===== src/rtl/if_fetch_unit_pkg.sv =====
// if_fetch_unit_pkg
// Shared types and constants for the IF-stage fetch unit:
//   state_t      FETCH/HOLD encodings of the fetch FSM
//   PCSRC_*      ID-stage redirect select encodings
//   NOP_INST_DEF bubble word (sll $0,$0,0)
//   fetch_dbg_t  debug view of the fetch unit's internal state
//   word_align() clears the byte-offset bits of an address
package if_fetch_unit_pkg;

   typedef enum logic {
      FETCH = 1'b0,
      HOLD  = 1'b1
   } state_t;

   localparam logic [1:0] PCSRC_SEQ = 2'b00;
   localparam logic [1:0] PCSRC_BPC = 2'b01;
   localparam logic [1:0] PCSRC_RPC = 2'b10;
   localparam logic [1:0] PCSRC_JPC = 2'b11;

   localparam logic [31:0] NOP_INST_DEF = 32'h0000_0000;
   localparam logic [31:0] RESET_PC_DEF = 32'h0000_0000;

   typedef struct packed {
      state_t      state;
      logic [31:0] pc;
      logic        redir_pend;
   } fetch_dbg_t;

   function automatic logic [31:0] word_align(input logic [31:0] a);
      return {a[31:2], 2'b00};
   endfunction

endpackage


===== src/rtl/if_fetch_unit_if.sv =====
// if_fetch_unit_if
// Instruction-memory fetch bus.
//   req    fetch request, held with addr until ack
//   addr   word-aligned fetch address
//   ack    rdata valid this cycle; may assert in the same cycle as req
//   rdata  instruction word
// Handshake: a transfer completes on a rising edge where req=1 and ack=1.
// req/addr stay stable from the first cycle req is raised until that edge;
// the requester may abandon a request only through reset.
interface if_fetch_unit_if;
   logic        req;
   logic [31:0] addr;
   logic        ack;
   logic [31:0] rdata;

   modport master (output req, output addr, input ack, input rdata);
   modport slave  (input req, input addr, output ack, output rdata);
endinterface


===== src/rtl/if_fetch_unit_pc_next_sel.sv =====
// if_fetch_unit_pc_next_sel
// Combinational next-PC selection.
//   pc          current fetch PC
//   pcsrc       ID redirect select (PCSRC_*)
//   bpc/rpc/jpc branch / jr / jump targets
//   redir_pend  a redirect was captured earlier and is still owed
//   redir_pc    the captured redirect target
//   tgt         target selected by pcsrc (word aligned)
//   nxt         PC to load when the current instruction is consumed
module if_fetch_unit_pc_next_sel
   import if_fetch_unit_pkg::*;
(
   input  logic [31:0] pc,
   input  logic [1:0]  pcsrc,
   input  logic [31:0] bpc,
   input  logic [31:0] rpc,
   input  logic [31:0] jpc,
   input  logic        redir_pend,
   input  logic [31:0] redir_pc,
   output logic [31:0] tgt,
   output logic [31:0] nxt
);

   always_comb begin
      tgt = 32'h0;
      case (pcsrc)
         PCSRC_BPC: tgt = word_align(bpc);
         PCSRC_RPC: tgt = word_align(rpc);
         PCSRC_JPC: tgt = word_align(jpc);
         default:   tgt = 32'h0;
      endcase

      // A live redirect from ID is newer than anything captured earlier.
      if (pcsrc != PCSRC_SEQ)
         nxt = tgt;
      else if (redir_pend)
         nxt = redir_pc;
      else
         nxt = pc + 32'd4;   // wraps FFFF_FFFC -> 0 naturally
   end

endmodule


===== src/rtl/if_fetch_unit.sv =====
// if_fetch_unit
// IF-stage producer for the IF/ID pipeline register. Owns the PC, fetches
// from a variable-latency instruction memory and applies ID redirects with
// delayed-branch semantics (the instruction currently in IF is the delay
// slot). Because IF/ID loads on every edge, a stall is honoured by
// re-presenting the last delivered pc4/inst pair.
// Ports:
//   clk, clrn   clock (rising edge), asynchronous active-low reset
//   stall       ID must hold its current instruction
//   pcsrc       redirect select: 00 seq, 01 bpc, 10 rpc, 11 jpc
//   bpc/rpc/jpc redirect targets
//   imem        instruction-memory bus (master side)
//   if_pc4      PC+4 of the presented instruction
//   if_inst     presented instruction
//   if_valid    1 = if_inst is a real fetched instruction
//   dbg         internal state view (FSM state, pc, redir_pend)
module if_fetch_unit
   import if_fetch_unit_pkg::*;
#(
   parameter logic [31:0] RESET_PC = RESET_PC_DEF,
   parameter logic [31:0] NOP_INST = NOP_INST_DEF
)(
   input  logic                   clk,
   input  logic                   clrn,
   input  logic                   stall,
   input  logic [1:0]             pcsrc,
   input  logic [31:0]            bpc,
   input  logic [31:0]            rpc,
   input  logic [31:0]            jpc,
   if_fetch_unit_if.master        imem,
   output logic [31:0]            if_pc4,
   output logic [31:0]            if_inst,
   output logic                   if_valid,
   output fetch_dbg_t             dbg
);

   state_t      state, state_nxt;
   logic [31:0] pc;
   logic [31:0] buf_inst;
   logic [31:0] last_pc4;
   logic [31:0] last_inst;
   logic        redir_pend;
   logic [31:0] redir_pc;

   logic [31:0] pc4;
   logic [31:0] tgt;
   logic [31:0] nxt;
   logic        fetch_ack;
   logic        consume;
   logic        park;

   assign pc4 = pc + 32'd4;

   if_fetch_unit_pc_next_sel u_pc_next_sel (
      .pc         (pc),
      .pcsrc      (pcsrc),
      .bpc        (bpc),
      .rpc        (rpc),
      .jpc        (jpc),
      .redir_pend (redir_pend),
      .redir_pc   (redir_pc),
      .tgt        (tgt),
      .nxt        (nxt)
   );

   // Gating with clrn makes req fall as soon as reset asserts, not at the
   // next edge; an in-flight request is simply abandoned.
   assign imem.req  = (state == FETCH) && clrn;
   assign imem.addr = pc;

   assign dbg = '{state: state, pc: pc, redir_pend: redir_pend};

   // FSM state register
   always_ff @(posedge clk or negedge clrn) begin
      if (!clrn)
         state <= FETCH;
      else
         state <= state_nxt;
   end

   // FSM next state and presented pair
   always_comb begin
      state_nxt = state;
      fetch_ack = (state == FETCH) && imem.ack;
      consume   = !stall && ((state == HOLD) || fetch_ack);
      // A word arriving while ID is stalled is parked until the stall ends.
      park      = stall && fetch_ack;
      if_pc4    = pc4;
      if_inst   = NOP_INST;
      if_valid  = 1'b0;

      if (stall) begin
         if_pc4  = last_pc4;
         if_inst = last_inst;
      end else if (state == HOLD) begin
         if_inst  = buf_inst;
         if_valid = 1'b1;
      end else if (fetch_ack) begin
         if_inst  = imem.rdata;
         if_valid = 1'b1;
      end

      if (consume)
         state_nxt = FETCH;
      else if (park)
         state_nxt = HOLD;
   end

   // Datapath registers
   always_ff @(posedge clk or negedge clrn) begin
      if (!clrn) begin
         pc         <= RESET_PC;
         buf_inst   <= NOP_INST;
         last_pc4   <= 32'h0;
         last_inst  <= NOP_INST;
         redir_pend <= 1'b0;
         redir_pc   <= 32'h0;
      end else begin
         // Bubbles are recorded too, so a stall after a bubble repeats it.
         if (!stall) begin
            last_pc4  <= if_pc4;
            last_inst <= if_inst;
         end

         if (park)
            buf_inst <= imem.rdata;

         if (consume) begin
            pc         <= nxt;
            redir_pend <= 1'b0;
         end else if (!stall && (pcsrc != PCSRC_SEQ)) begin
            // Delay slot not delivered yet: remember where to go after it.
            redir_pend <= 1'b1;
            redir_pc   <= tgt;
         end
      end
   end

endmodule


===== src/flat_wrapper.sv =====
// flat-port wrapper written by rule: the top's interface ports become plain ports
module if_fetch_unit_flat import if_fetch_unit_pkg::*;
#(
   parameter logic [31:0] RESET_PC = RESET_PC_DEF,
   parameter logic [31:0] NOP_INST = NOP_INST_DEF
)
  (clk, clrn, stall, pcsrc, bpc, rpc, jpc, if_pc4, if_inst, if_valid, dbg, imem_req, imem_addr, imem_ack, imem_rdata);
  if_fetch_unit_if imem_i ();
  input  logic clk;
  input  logic clrn;
  input  logic stall;
  input  logic [1:0] pcsrc;
  input  logic [31:0] bpc;
  input  logic [31:0] rpc;
  input  logic [31:0] jpc;
  output logic [31:0] if_pc4;
  output logic [31:0] if_inst;
  output logic if_valid;
  output fetch_dbg_t dbg;
  output wire logic [$bits(imem_i.req)-1:0] imem_req;
  output wire logic [$bits(imem_i.addr)-1:0] imem_addr;
  input wire logic [$bits(imem_i.ack)-1:0] imem_ack;
  input wire logic [$bits(imem_i.rdata)-1:0] imem_rdata;
  assign imem_req = imem_i.req;
  assign imem_addr = imem_i.addr;
  assign imem_i.ack = imem_ack;
  assign imem_i.rdata = imem_rdata;
  if_fetch_unit #(.RESET_PC(RESET_PC), .NOP_INST(NOP_INST)) u_core (.clk(clk), .clrn(clrn), .stall(stall), .pcsrc(pcsrc), .bpc(bpc), .rpc(rpc), .jpc(jpc), .imem(imem_i), .if_pc4(if_pc4), .if_inst(if_inst), .if_valid(if_valid), .dbg(dbg));
endmodule

===== config.mk =====
export PLATFORM = ihp-sg13g2
export DESIGN_NAME = if_fetch_unit_flat
export DESIGN_NICKNAME = d
export VERILOG_FILES = /design/src/rtl/if_fetch_unit_pkg.sv /design/src/rtl/if_fetch_unit_if.sv /design/src/rtl/if_fetch_unit_pc_next_sel.sv /design/src/rtl/if_fetch_unit.sv /design/src/flat_wrapper.sv
export SDC_FILE = /design/constraint.sdc
export NUM_CORES = 1
export LEC_CHECK = 0
export CORE_ASPECT_RATIO = 0.7
export CORE_MARGIN = 20
export CORE_UTILIZATION = 55
export DETAILED_ROUTE_END_ITERATION = 8
export DONT_BUFFER_PORTS = 1
export PLACE_DENSITY = 0.83
export SETUP_SLACK_MARGIN = 0.05
export SYNTH_ARGS = -nofsm -noshare
export SYNTH_HDL_FRONTEND = slang
export SYNTH_SLANG_ARGS = --single-unit

===== constraint.sdc =====
create_clock -name clk -period 4.4 [get_ports clk]
set_clock_uncertainty 0.2 [all_clocks]
set_input_delay 0.44 -clock clk [delete_from_list [all_inputs] [get_ports clk]]
set_output_delay 0.44 -clock clk [all_outputs]
set_load 0.02 [all_outputs]

# After elaboration in Yosys (flattened, before gate mapping)
# Cells that the tools add are included.
[totals]
output_inout_bits = 132
ff_bits = 162
romBits = 0
ramBits = 0
latchBits = 0
n_memories = 0
word_cells = 38
in_bits = 134
[op_classes]
eq_ne = 3
bitwise_logic = 2
div = 0
muxes = 14
n_reduce_logical = 11
n_addsub = 1
order_cmp = 0
multipliers = 0
shifts = 0
[ops]
columns = ["op", "n"]
rows = [
  ["$mux 32", 6],
  ["$pmux 32 s3", 1],
  ["$add 32x3->32 const B", 1],
  ["$mux 1", 7],
  ["$reduce_bool 2->1", 3],
  ["$logic_and 1x1->1", 5],
  ["$eq 2x2->1 const B", 2],
  ["$eq 2x1->1 const B", 1],
  ["$not 1->1", 2],
  ["$reduce_and 2->1", 1],
  ["$logic_not 1->1", 1],
  ["$logic_or 1x1->1", 1],
]

# Logic depth before layout (Yosys ltp)
# Gate-level depths: netlist (run 1).
[depth]
ltp_word = 6
depth_mapped = 9
depth_no_buf = 6

# Modules after synthesis
# From an unflattened synthesis (run 1), not the netlist that was laid out.
[hier_totals]
cells_unflattened = 970
hier_area_um2 = 16672.7
[by_module_without_submodules]
columns = ["mod", "area_per_inst_um2", "seq_area_each_um2", "n_inst", "cells_each"]
rows = [
  ["if_fetch_unit", 13697.5, 7936.2, 1, 693],
  ["if_fetch_unit_pc_next_sel", 2975.2, 0.0, 1, 277],
]

# Least setup slack after synthesis (run 1)
# Ideal clock, no wire load.
[synth_path]
path_type = "reg-to-output"
start = "register u_core.pc[2], in the netlist u_core.imem.addr[2]"
end = "output port if_pc4[27]"
setup_slack_ps = 2329
n_path_buf = 2
path_stages_with_launch = 8
required_ps = 3760
arrival_time_ps = 1431
cell_sequence = "dfrbpq_1 > buf_16 > nand4_1 > buf_4 > nor4_2 > nand4_1 > xor2_1 > o21ai_1"
[synth_between]
elab_chain_len = 2
[synth_rtl]
columns = ["item", "line", "text"]
rows = [
  ["start: declaration", "if_fetch_unit.sv:38", "logic [31:0] pc;"],
  ["start signal: assignment", "if_fetch_unit.sv:129", "pc <= nxt;"],
  ["$add 32x3->32", "if_fetch_unit.sv:52", "assign pc4 = pc + 32'd4;"],
  ["$mux 32", "if_fetch_unit.sv:92", "if (stall) begin"],
  ["end: declaration", "flat_wrapper.sv:16", "output logic [31:0] if_pc4;"],
]
# Every way passes these cells.

# Final worst setup path (run 1)
[layout_path]
start = "register u_core.pc[3], in the netlist u_core.imem.addr[3]"
end = "output port if_pc4[19]"
# Same word-level chain as after synthesis.

==> impl_metrics.py, run 1 <==
metrics = {
    "finish": {
        "drive_gt1_share_pct": 5.69,
        "synthToLayoutAreaGrowth_pct": 9.45,
        "design_area_um2": 17100,
        "final_util_pct": 62.5,
        "nNetsFinal": 1083,
        "diodes": 0,
    },
    "clock_network": {
        "ctsHtreeMaxLevel": 5,
        "postCtsSetupBuffers": 0,
        "cts_made_buffers": 49,
        "cts_sinks": 158,
        "ctsResizeCount": 0,
        "clk_path_buf_depth": 3,
        "clkTransAtPathRegs_ns": 0.03,
        "clk_latency_ns": 0.37,
        "cts_tree": "built",
        "cts_root_buf": "buf_8",
        "hold_buffers": 24,
    },
    "sta": {
        "finalCritPeriodShare_pct": 74.2,
        "clock.fmax_mhz": 306,
        "setup_violations": 0,
        "drv_slew": 0,
        "tns_ns": 0,
        "min_period_ns": 3.27,
        "timing.slew.headroom_pct": 73.6,
        "holdWs_ns": -0.0284,
        "drv_fanout": 1,
        "hold_viol": 35,
        "tightestPinTransition_ns": 0.663,
        "grt_setup_unrepaired": "false",
    },
    "yosys": {
        "synth_flop_cell": "dfrbpq_1",
        "synth.avg_cell_area_um2": 16.7,
        "netlist-cell-type-count": 31,
        "synth_cells": 931,
        "yosysWarnings": 1,
        "ys_seq_area_share_pct": 49.7,
        "synth_seq_cells": 158,
        "syn_area_um2": 15600,
    },
    "placed_design": {
        "gp_congestion": 0.589,
        "dp_hpwl_mm": 26.2,
        "port_buffers": 0,
        "dpl_cell_area_um2": 15000,
    },
    "route": {
        "viasPerCell": 7.32,
        "wl_metal4_mm": 1.08,
        "wl_metal2_mm": 18.0,
        "drtIter0Drc": 496,
        "wl_metal3_mm": 16.1,
        "drc": 0,
        "drt-pass1-iter-count": 4,
        "num_vias": 6947,
        "wire_per_inst_um": 37.4,
        "routed_wl_mm": 35.5,
        "postRouteAntennaNets": 0,
    },
    "floorplan": {
        "die_y_um": 181,
        "die-area_um2": 43600,
        "dieWidth_um": 241,
        "tap_cells": 0,
        "pin_count": 266,
        "rows": 36,
        "start_util_pct": 57.1,
        "coreArea_um2": 27300,
    },
    "setup_path": {
        "cp.arrival_ns": 2.63,
        "path_buf_inv": 0,
        "startpoint": "u_core.imem.addr[3]",
        "path_class": "flip-flop to output port",
        "max_stage_delay_ns": 0.63,
        "cp.required_ns": 3.76,
        "start_kind": "flip-flop",
        "cp-end-kind": "output port",
        "cp_top_family": "simple AND/OR/NAND/NOR gates",
        "worstPathCellList": "nand4_1 > nor2_1 > nand3_1 > xor2_1 > o21ai_1",
        "r2r-start": "u_core.imem.addr[3]",
        "worstPathMaxFanout": 8,
        "critPathSlowestCell": "nand4_1",
    },
    "global_route": {
        "track_usage_pct": 10.4,
        "grt_pass1_wl_mm": 52.1,
        "grt_max_degree": 163,
        "grt_pass1_vias": 6986,
        "antenna_found_initial": 0,
        "grt-ovfl-total": 0,
    },
    "power": {
        "total_power_mw": 4.55,
        "peakVddDrop_mv": 6.22,
        "seqPwrFrac_pct": 54.0,
        "p_sw_share_pct": 21.9,
        "power_switching_mw": 0.997,
        "power.density_nw_per_um2": 266,
        "pwr-share-clk_pct": 34.5,
        "p_int_mw": 3.55,
        "cellLeakagePower_nw": 772,
        "combPwrFrac_pct": 11.5,
    },
    "status": {
        "violations": "negative hold slack, max-fanout violations",
        "status": "complete, but fails checks",
    },
    "min_path": {
        "holdCritStartpoint": "stall",
        "hp-class": "primary input to flip-flop",
    },
    "run": {
        "maxCapViolCount": 0,
    },
}
[cells by family after synthesis]
logic type / synth area share (%)
buf+inv: 6.81
flops: 49.7
simple gates: 13.7
mux: 10.1
other cells: 0.0466
compound gates: 17.1
xor+xnor: 2.61
[cell usage after synthesis, drive strengths merged (19+ instances only)]
cell type | count | area (µm²)
dfrbpq | 158 | 7740
o21ai | 133 | 1210
buf | 118 | 958
nand2 | 90 | 653
mux2 | 87 | 1580
a22oi | 69 | 749
a21oi | 58 | 526
nor2 | 52 | 377
nand3 | 29 | 263
and2 | 21 | 191
nand4 | 20 | 218
inv | 19 | 103
xnor2 | 19 | 276
[routing by layer]
layer | global-route usage [%] | up-vias | share of wire [%]
Metal5 | 0.261 | - | 0.72
Metal4 | 0.0495 | 11 | 3.0
Metal3 | 17.2 | 209 | 45
Metal2 | 24.7 | 3321 | 51
Metal1 | - | 3406 | -
[power groups by stage]
stage	registers (mW)	clock network (mW)	logic (mW)
floorplan	2.38	0	0.485
global placement	2.46	0	0.486
detailed placement	2.47	0	0.502
CTS	2.46	1.57	0.518
global route	2.48	1.64	0.571
finish	2.46	1.57	0.522
[area by class of cell]
class                      instances  area [µm²]
clock buffer                      49        1500
timing repair buffer              82         894
fill                            1291       10200
sequential                       158        7740
inverter                          19         103
multi-input combinational        635        6780
clock inverter                     2        10.9
tie                                4        29.0
[final timing paths]
kind	slack [ns]	cells past startpoint	endpoint
max in group asynchronous	3.82	0	u_core.last_pc4[13]
worst max register to register	1.94	5	u_core.imem.addr[28]
min in group asynchronous	-0.02	0	u_core.buf_inst[21]
worst min register to register	0.07	1	u_core.last_pc4[1]
worst min-delay path	-0.03	1	u_core.last_inst[24]
worst max-delay path	1.13	5	if_pc4[19]
[sequential cells by signal (all words and copies together), names as in the netlist]
signal	count
u_core.redir_pc	30
u_core.last_inst	32
u_core.last_pc4	32
u_core.redir_pend	1
u_core.buf_inst	32
u_core.state	1
u_core.imem.addr	30
[per-stage QoR]
| step | hold WS [ns] | instances | setup slack [ns] |
|---|---|---|---|
| floorplan | 0.0584 | 934 | 2.33 |
| global placement | 0.0672 | 865 | 1.65 |
| detailed placement | 0.0688 | 865 | 1.58 |
| CTS | 0.000198 | 940 | 1.16 |
| global route | 0.00497 | 949 | 0.968 |
| finish | -0.0284 | 949 | 1.13 |
[worst reg2reg max path: cells and delay by family, from the launching register on]
| kind | cells | stage delay (ns) |
|---|---|---|
| simple gates | 3 | 1.29 |
| flops | 1 | 0.38 |
| compound gates | 1 | 0.18 |
| xor+xnor | 1 | 0.29 |
[layout by cell type (no fill, tap or decap), types with 16 or more instances in the layout]
| cell | synthesis | final |
|---|---|---|
| inv_1 | 19 | 21 |
| nand2_1 | 90 | 90 |
| xnor2_1 | 19 | 19 |
| and2_1 | 21 | 21 |
| a21oi_1 | 58 | 58 |
| buf_1 | 102 | 49 |
| buf_16 | 1 | 16 |
| nor2_1 | 52 | 52 |
| nand4_1 | 20 | 20 |
| dlygate4sd3_1 | 0 | 33 |
| buf_8 | 1 | 33 |
| dfrbpq_1 | 158 | 158 |
| o21ai_1 | 133 | 133 |
| nand3_1 | 29 | 29 |
| a22oi_1 | 69 | 69 |
| mux2_1 | 87 | 87 |
Note: power is estimated with default switching activity, not from simulation.
==> inputs of run 2 (changes only) <==
--- a/config.mk
+++ b/config.mk
@@ -5,12 +5,13 @@
 export SDC_FILE = /design/constraint.sdc
 export NUM_CORES = 1
 export LEC_CHECK = 0
+export ABC_AREA = 1
 export CORE_ASPECT_RATIO = 0.7
 export CORE_MARGIN = 20
 export CORE_UTILIZATION = 55
 export DETAILED_ROUTE_END_ITERATION = 8
 export DONT_BUFFER_PORTS = 1
-export PLACE_DENSITY = 0.83
+export PLACE_DENSITY = 0.86
 export SETUP_SLACK_MARGIN = 0.05
 export SYNTH_ARGS = -nofsm -noshare
 export SYNTH_HDL_FRONTEND = slang
==> constraint.sdc (replaced) <==
create_clock -name clk -period 2.9 [get_ports clk]
set_clock_uncertainty 0.2 [all_clocks]
set_input_delay 0.29 -clock clk [delete_from_list [all_inputs] [get_ports clk]]
set_output_delay 0.29 -clock clk [all_outputs]
set_load 0.02 [all_outputs]
==> impl_metrics.py, run 2 <==
metrics = {
    "clock_network": {
        "cts_made_buffers": 49,
        "clk_path_buf_depth": 3,
        "cts_root_buf": "buf_8",
        "ctsHtreeMaxLevel": 5,
        "cts_tree": "built",
        "clkTransAtPathRegs_ns": 0.03,
        "cts_sinks": 158,
        "clk_latency_ns": 0.36,
    },
    "sta": {
        "tightestPinTransition_ns": 0.496,
        "setup_violations": 10,
        "timing.slew.headroom_pct": 80.2,
        "drv_fanout": 1,
        "fin_ws_ns": -0.333,
        "hold_viol": 0,
        "grt_setup_unrepaired": "true",
        "finalCritPeriodShare_pct": 111,
        "min_period_ns": 3.23,
        "clock.fmax_mhz": 309,
        "drv_slew": 0,
        "holdWs_ns": 0.00452,
    },
    "yosys": {
        "synth.avg_cell_area_um2": 16.1,
        "yosysWarnings": 1,
        "synth_top_area_share_pct": 51.5,
        "syn_area_um2": 15000,
        "synth_cells": 933,
        "synth.area.top_cells": "dfrbpq_1, mux2_1, nand2_1",
        "synth_seq_cells": 158,
        "synth_flop_cell": "dfrbpq_1",
        "synth_top_cell_by_area": "dfrbpq_1",
        "ys_seq_area_share_pct": 51.5,
        "synth.most_common_cell": "nand2_1",
        "ys_top_cells_by_count": "nand2_1, dfrbpq_1, o21ai_1",
        "netlist-cell-type-count": 24,
    },
    "power": {
        "total_power_mw": 7.05,
        "peakVddDrop_mv": 8.36,
        "cellLeakagePower_nw": 625,
        "power.density_nw_per_um2": 369,
    },
    "finish": {
        "largest_registers": "u_core.buf_inst x32, u_core.last_inst x32, u_core.last_pc4 x32",
        "fill_cells": 1019,
        "regArea_um2": 7740,
        "synthToLayoutAreaGrowth_pct": 27.3,
        "drive_gt1_share_pct": 7.50,
        "design_area_um2": 19100,
        "nNetsFinal": 1293,
        "mostFrequentLayoutCells": "nand2_1, dfrbpq_1, dlygate4sd3_1, buf_1, o21ai_1",
        "layout_commonest_cell": "nand2_1",
        "multi_input_area_um2": 6190,
        "diodes": 0,
        "instances_no_fill": 1160,
    },
    "global_route": {
        "antenna_found_initial": 0,
        "track_usage_pct": 11.5,
        "grt_pass1_vias": 7605,
        "grt-ovfl-total": 0,
        "grt_max_degree": 95,
        "grt_pass1_wl_mm": 55.9,
    },
    "route": {
        "postRouteAntennaNets": 0,
        "drt-pass1-iter-count": 5,
        "routed_wl_mm": 38.7,
        "drc": 0,
        "viasPerCell": 6.78,
        "wire_per_inst_um": 33.3,
        "drtIter0Drc": 637,
        "num_vias": 7861,
    },
    "status": {
        "status": "complete, but fails checks",
        "violations": "max-fanout violations, negative setup slack",
    },
    "setup_path": {
        "worstPathCellList": "nand3_1 > nor3_2 > nand4_1 > nor3_2 > nand4_1 > buf_2 > nor3_2 > nand4_1 > nor3_2 > nand4_1 > nor3_2 > buf_8 > nand3_1 > nand2_1 > and2_2 > a21oi_2",
        "crit_top_cell": "nor3_2",
        "start_kind": "flip-flop",
        "critPathSlowestCell": "nand4_1",
        "cp.arrival_ns": 2.74,
        "cp.required_ns": 2.41,
        "path_class": "flip-flop to output port",
        "cp-end-kind": "output port",
        "worstPathMaxFanout": 7,
        "max_stage_delay_ns": 0.20,
    },
    "floorplan": {
        "coreArea_um2": 26100,
        "dieWidth_um": 238,
        "die_y_um": 178,
        "die-area_um2": 42400,
        "tap_cells": 0,
        "pin_count": 266,
        "start_util_pct": 57.6,
        "rows": 35,
    },
    "placed_design": {
        "dpl_cell_area_um2": 14900,
        "port_buffers": 0,
        "placed_cells": 923,
        "gp_congestion": 0.547,
        "dp_hpwl_mm": 23.5,
    },
    "run": {
        "maxCapViolCount": 0,
    },
    "min_path": {
        "hp-class": "primary input to flip-flop",
    },
}
-- run 2: cell count changes in the layout (fill, tap and decap cells not counted), sizes merged, moves of 12 or more --
cell	delta
nand4	-15
nand2	+79
inv	+53
and2	-20
a21oi	-12
buf	+88
dlygate4sd3	+101
-- run 2: cell families after synthesis --
logic type / after synthesis / synth area share [%]
simple gates: 267 / 13.9
compound gates: 235 / 15.0
buf+inv: 170 / 7.70
flops: 158 / 51.5
mux: 84 / 10.1
xor+xnor: 18 / 1.74
other cells: 1 / 0.0483
-- run 2: power breakdown --
group          internal, mW  switching (mW)
combinational         0.463           0.597
sequential             3.40           0.208
clock                  1.64           0.747
-- run 2: stage by stage --
stage                     setup TNS [ns]  worst slack (ns)  util (%)
final                              -2.05            -0.333      73.3
after detailed placement          -0.171           -0.0618      57.2
after global placement                 0            0.0306      57.2
after global routing               -3.70            -0.511      73.3
after CTS                          -1.91            -0.259      72.1
after floorplan                   -0.424            -0.109         -
-- run 2: per-layer routing --
metal / routed length, µm / track usage, % / vias up
Metal1: - / - / 3697
Metal2: 20100 / 29.4 / 3778
Metal3: 16100 / 17.2 / 384
Metal4: 2400 / 0.697 / 2
Metal5: 1 / 0 / -
-- run 2: layout make-up --
class	count	area share, %
Clock inverter	2	0.0569
Clock buffer	50	7.90
Inverter	72	2.05
Multi-Input combinational cell	604	32.4
Timing Repair Buffer	270	17.0
Sequential cell	158	40.5
Tie cell	4	0.152
-- run 2: what timing repair did --
action	in CTS	in global routing
endpoints found under the hold margin	206	2
pin swaps	9	8
setup buffers	37	15
cloned	0	0
endpoints found under the setup margin	11	20
resized for setup	19	10
hold buffers	133	1
-- run 2: path summary, 6_finish.rpt --
| kind | startpoint | endpoint | slack [ns] | cells past startpoint |
|---|---|---|---|---|
| worst max-delay path | u_core.imem.addr[4] | if_pc4[31] | -0.33 | 16 |
| min in group asynchronous | clrn | u_core.last_pc4[3] | 0.45 | 2 |
| worst min-delay path | stall | u_core.last_pc4[30] | 0.005 | 2 |
| worst max register to register | u_core.imem.addr[4] | u_core.imem.addr[30] | 0.07 | 20 |
| max in group asynchronous | clrn | u_core.last_pc4[18] | 1.33 | 5 |
| worst min register to register | u_core.last_pc4[0] | u_core.last_pc4[0] | 0.08 | 2 |
-- run 2: critical path: cells and delay by family (launching register included) --
| family | cells | cell delay [ns] |
|---|---|---|
| AOI/OAI and AO/OA | 1 | 0.11 |
| DFF | 1 | 0.18 |
| and+or+nand+nor | 13 | 1.83 |
| buffers and inverters | 2 | 0.25 |
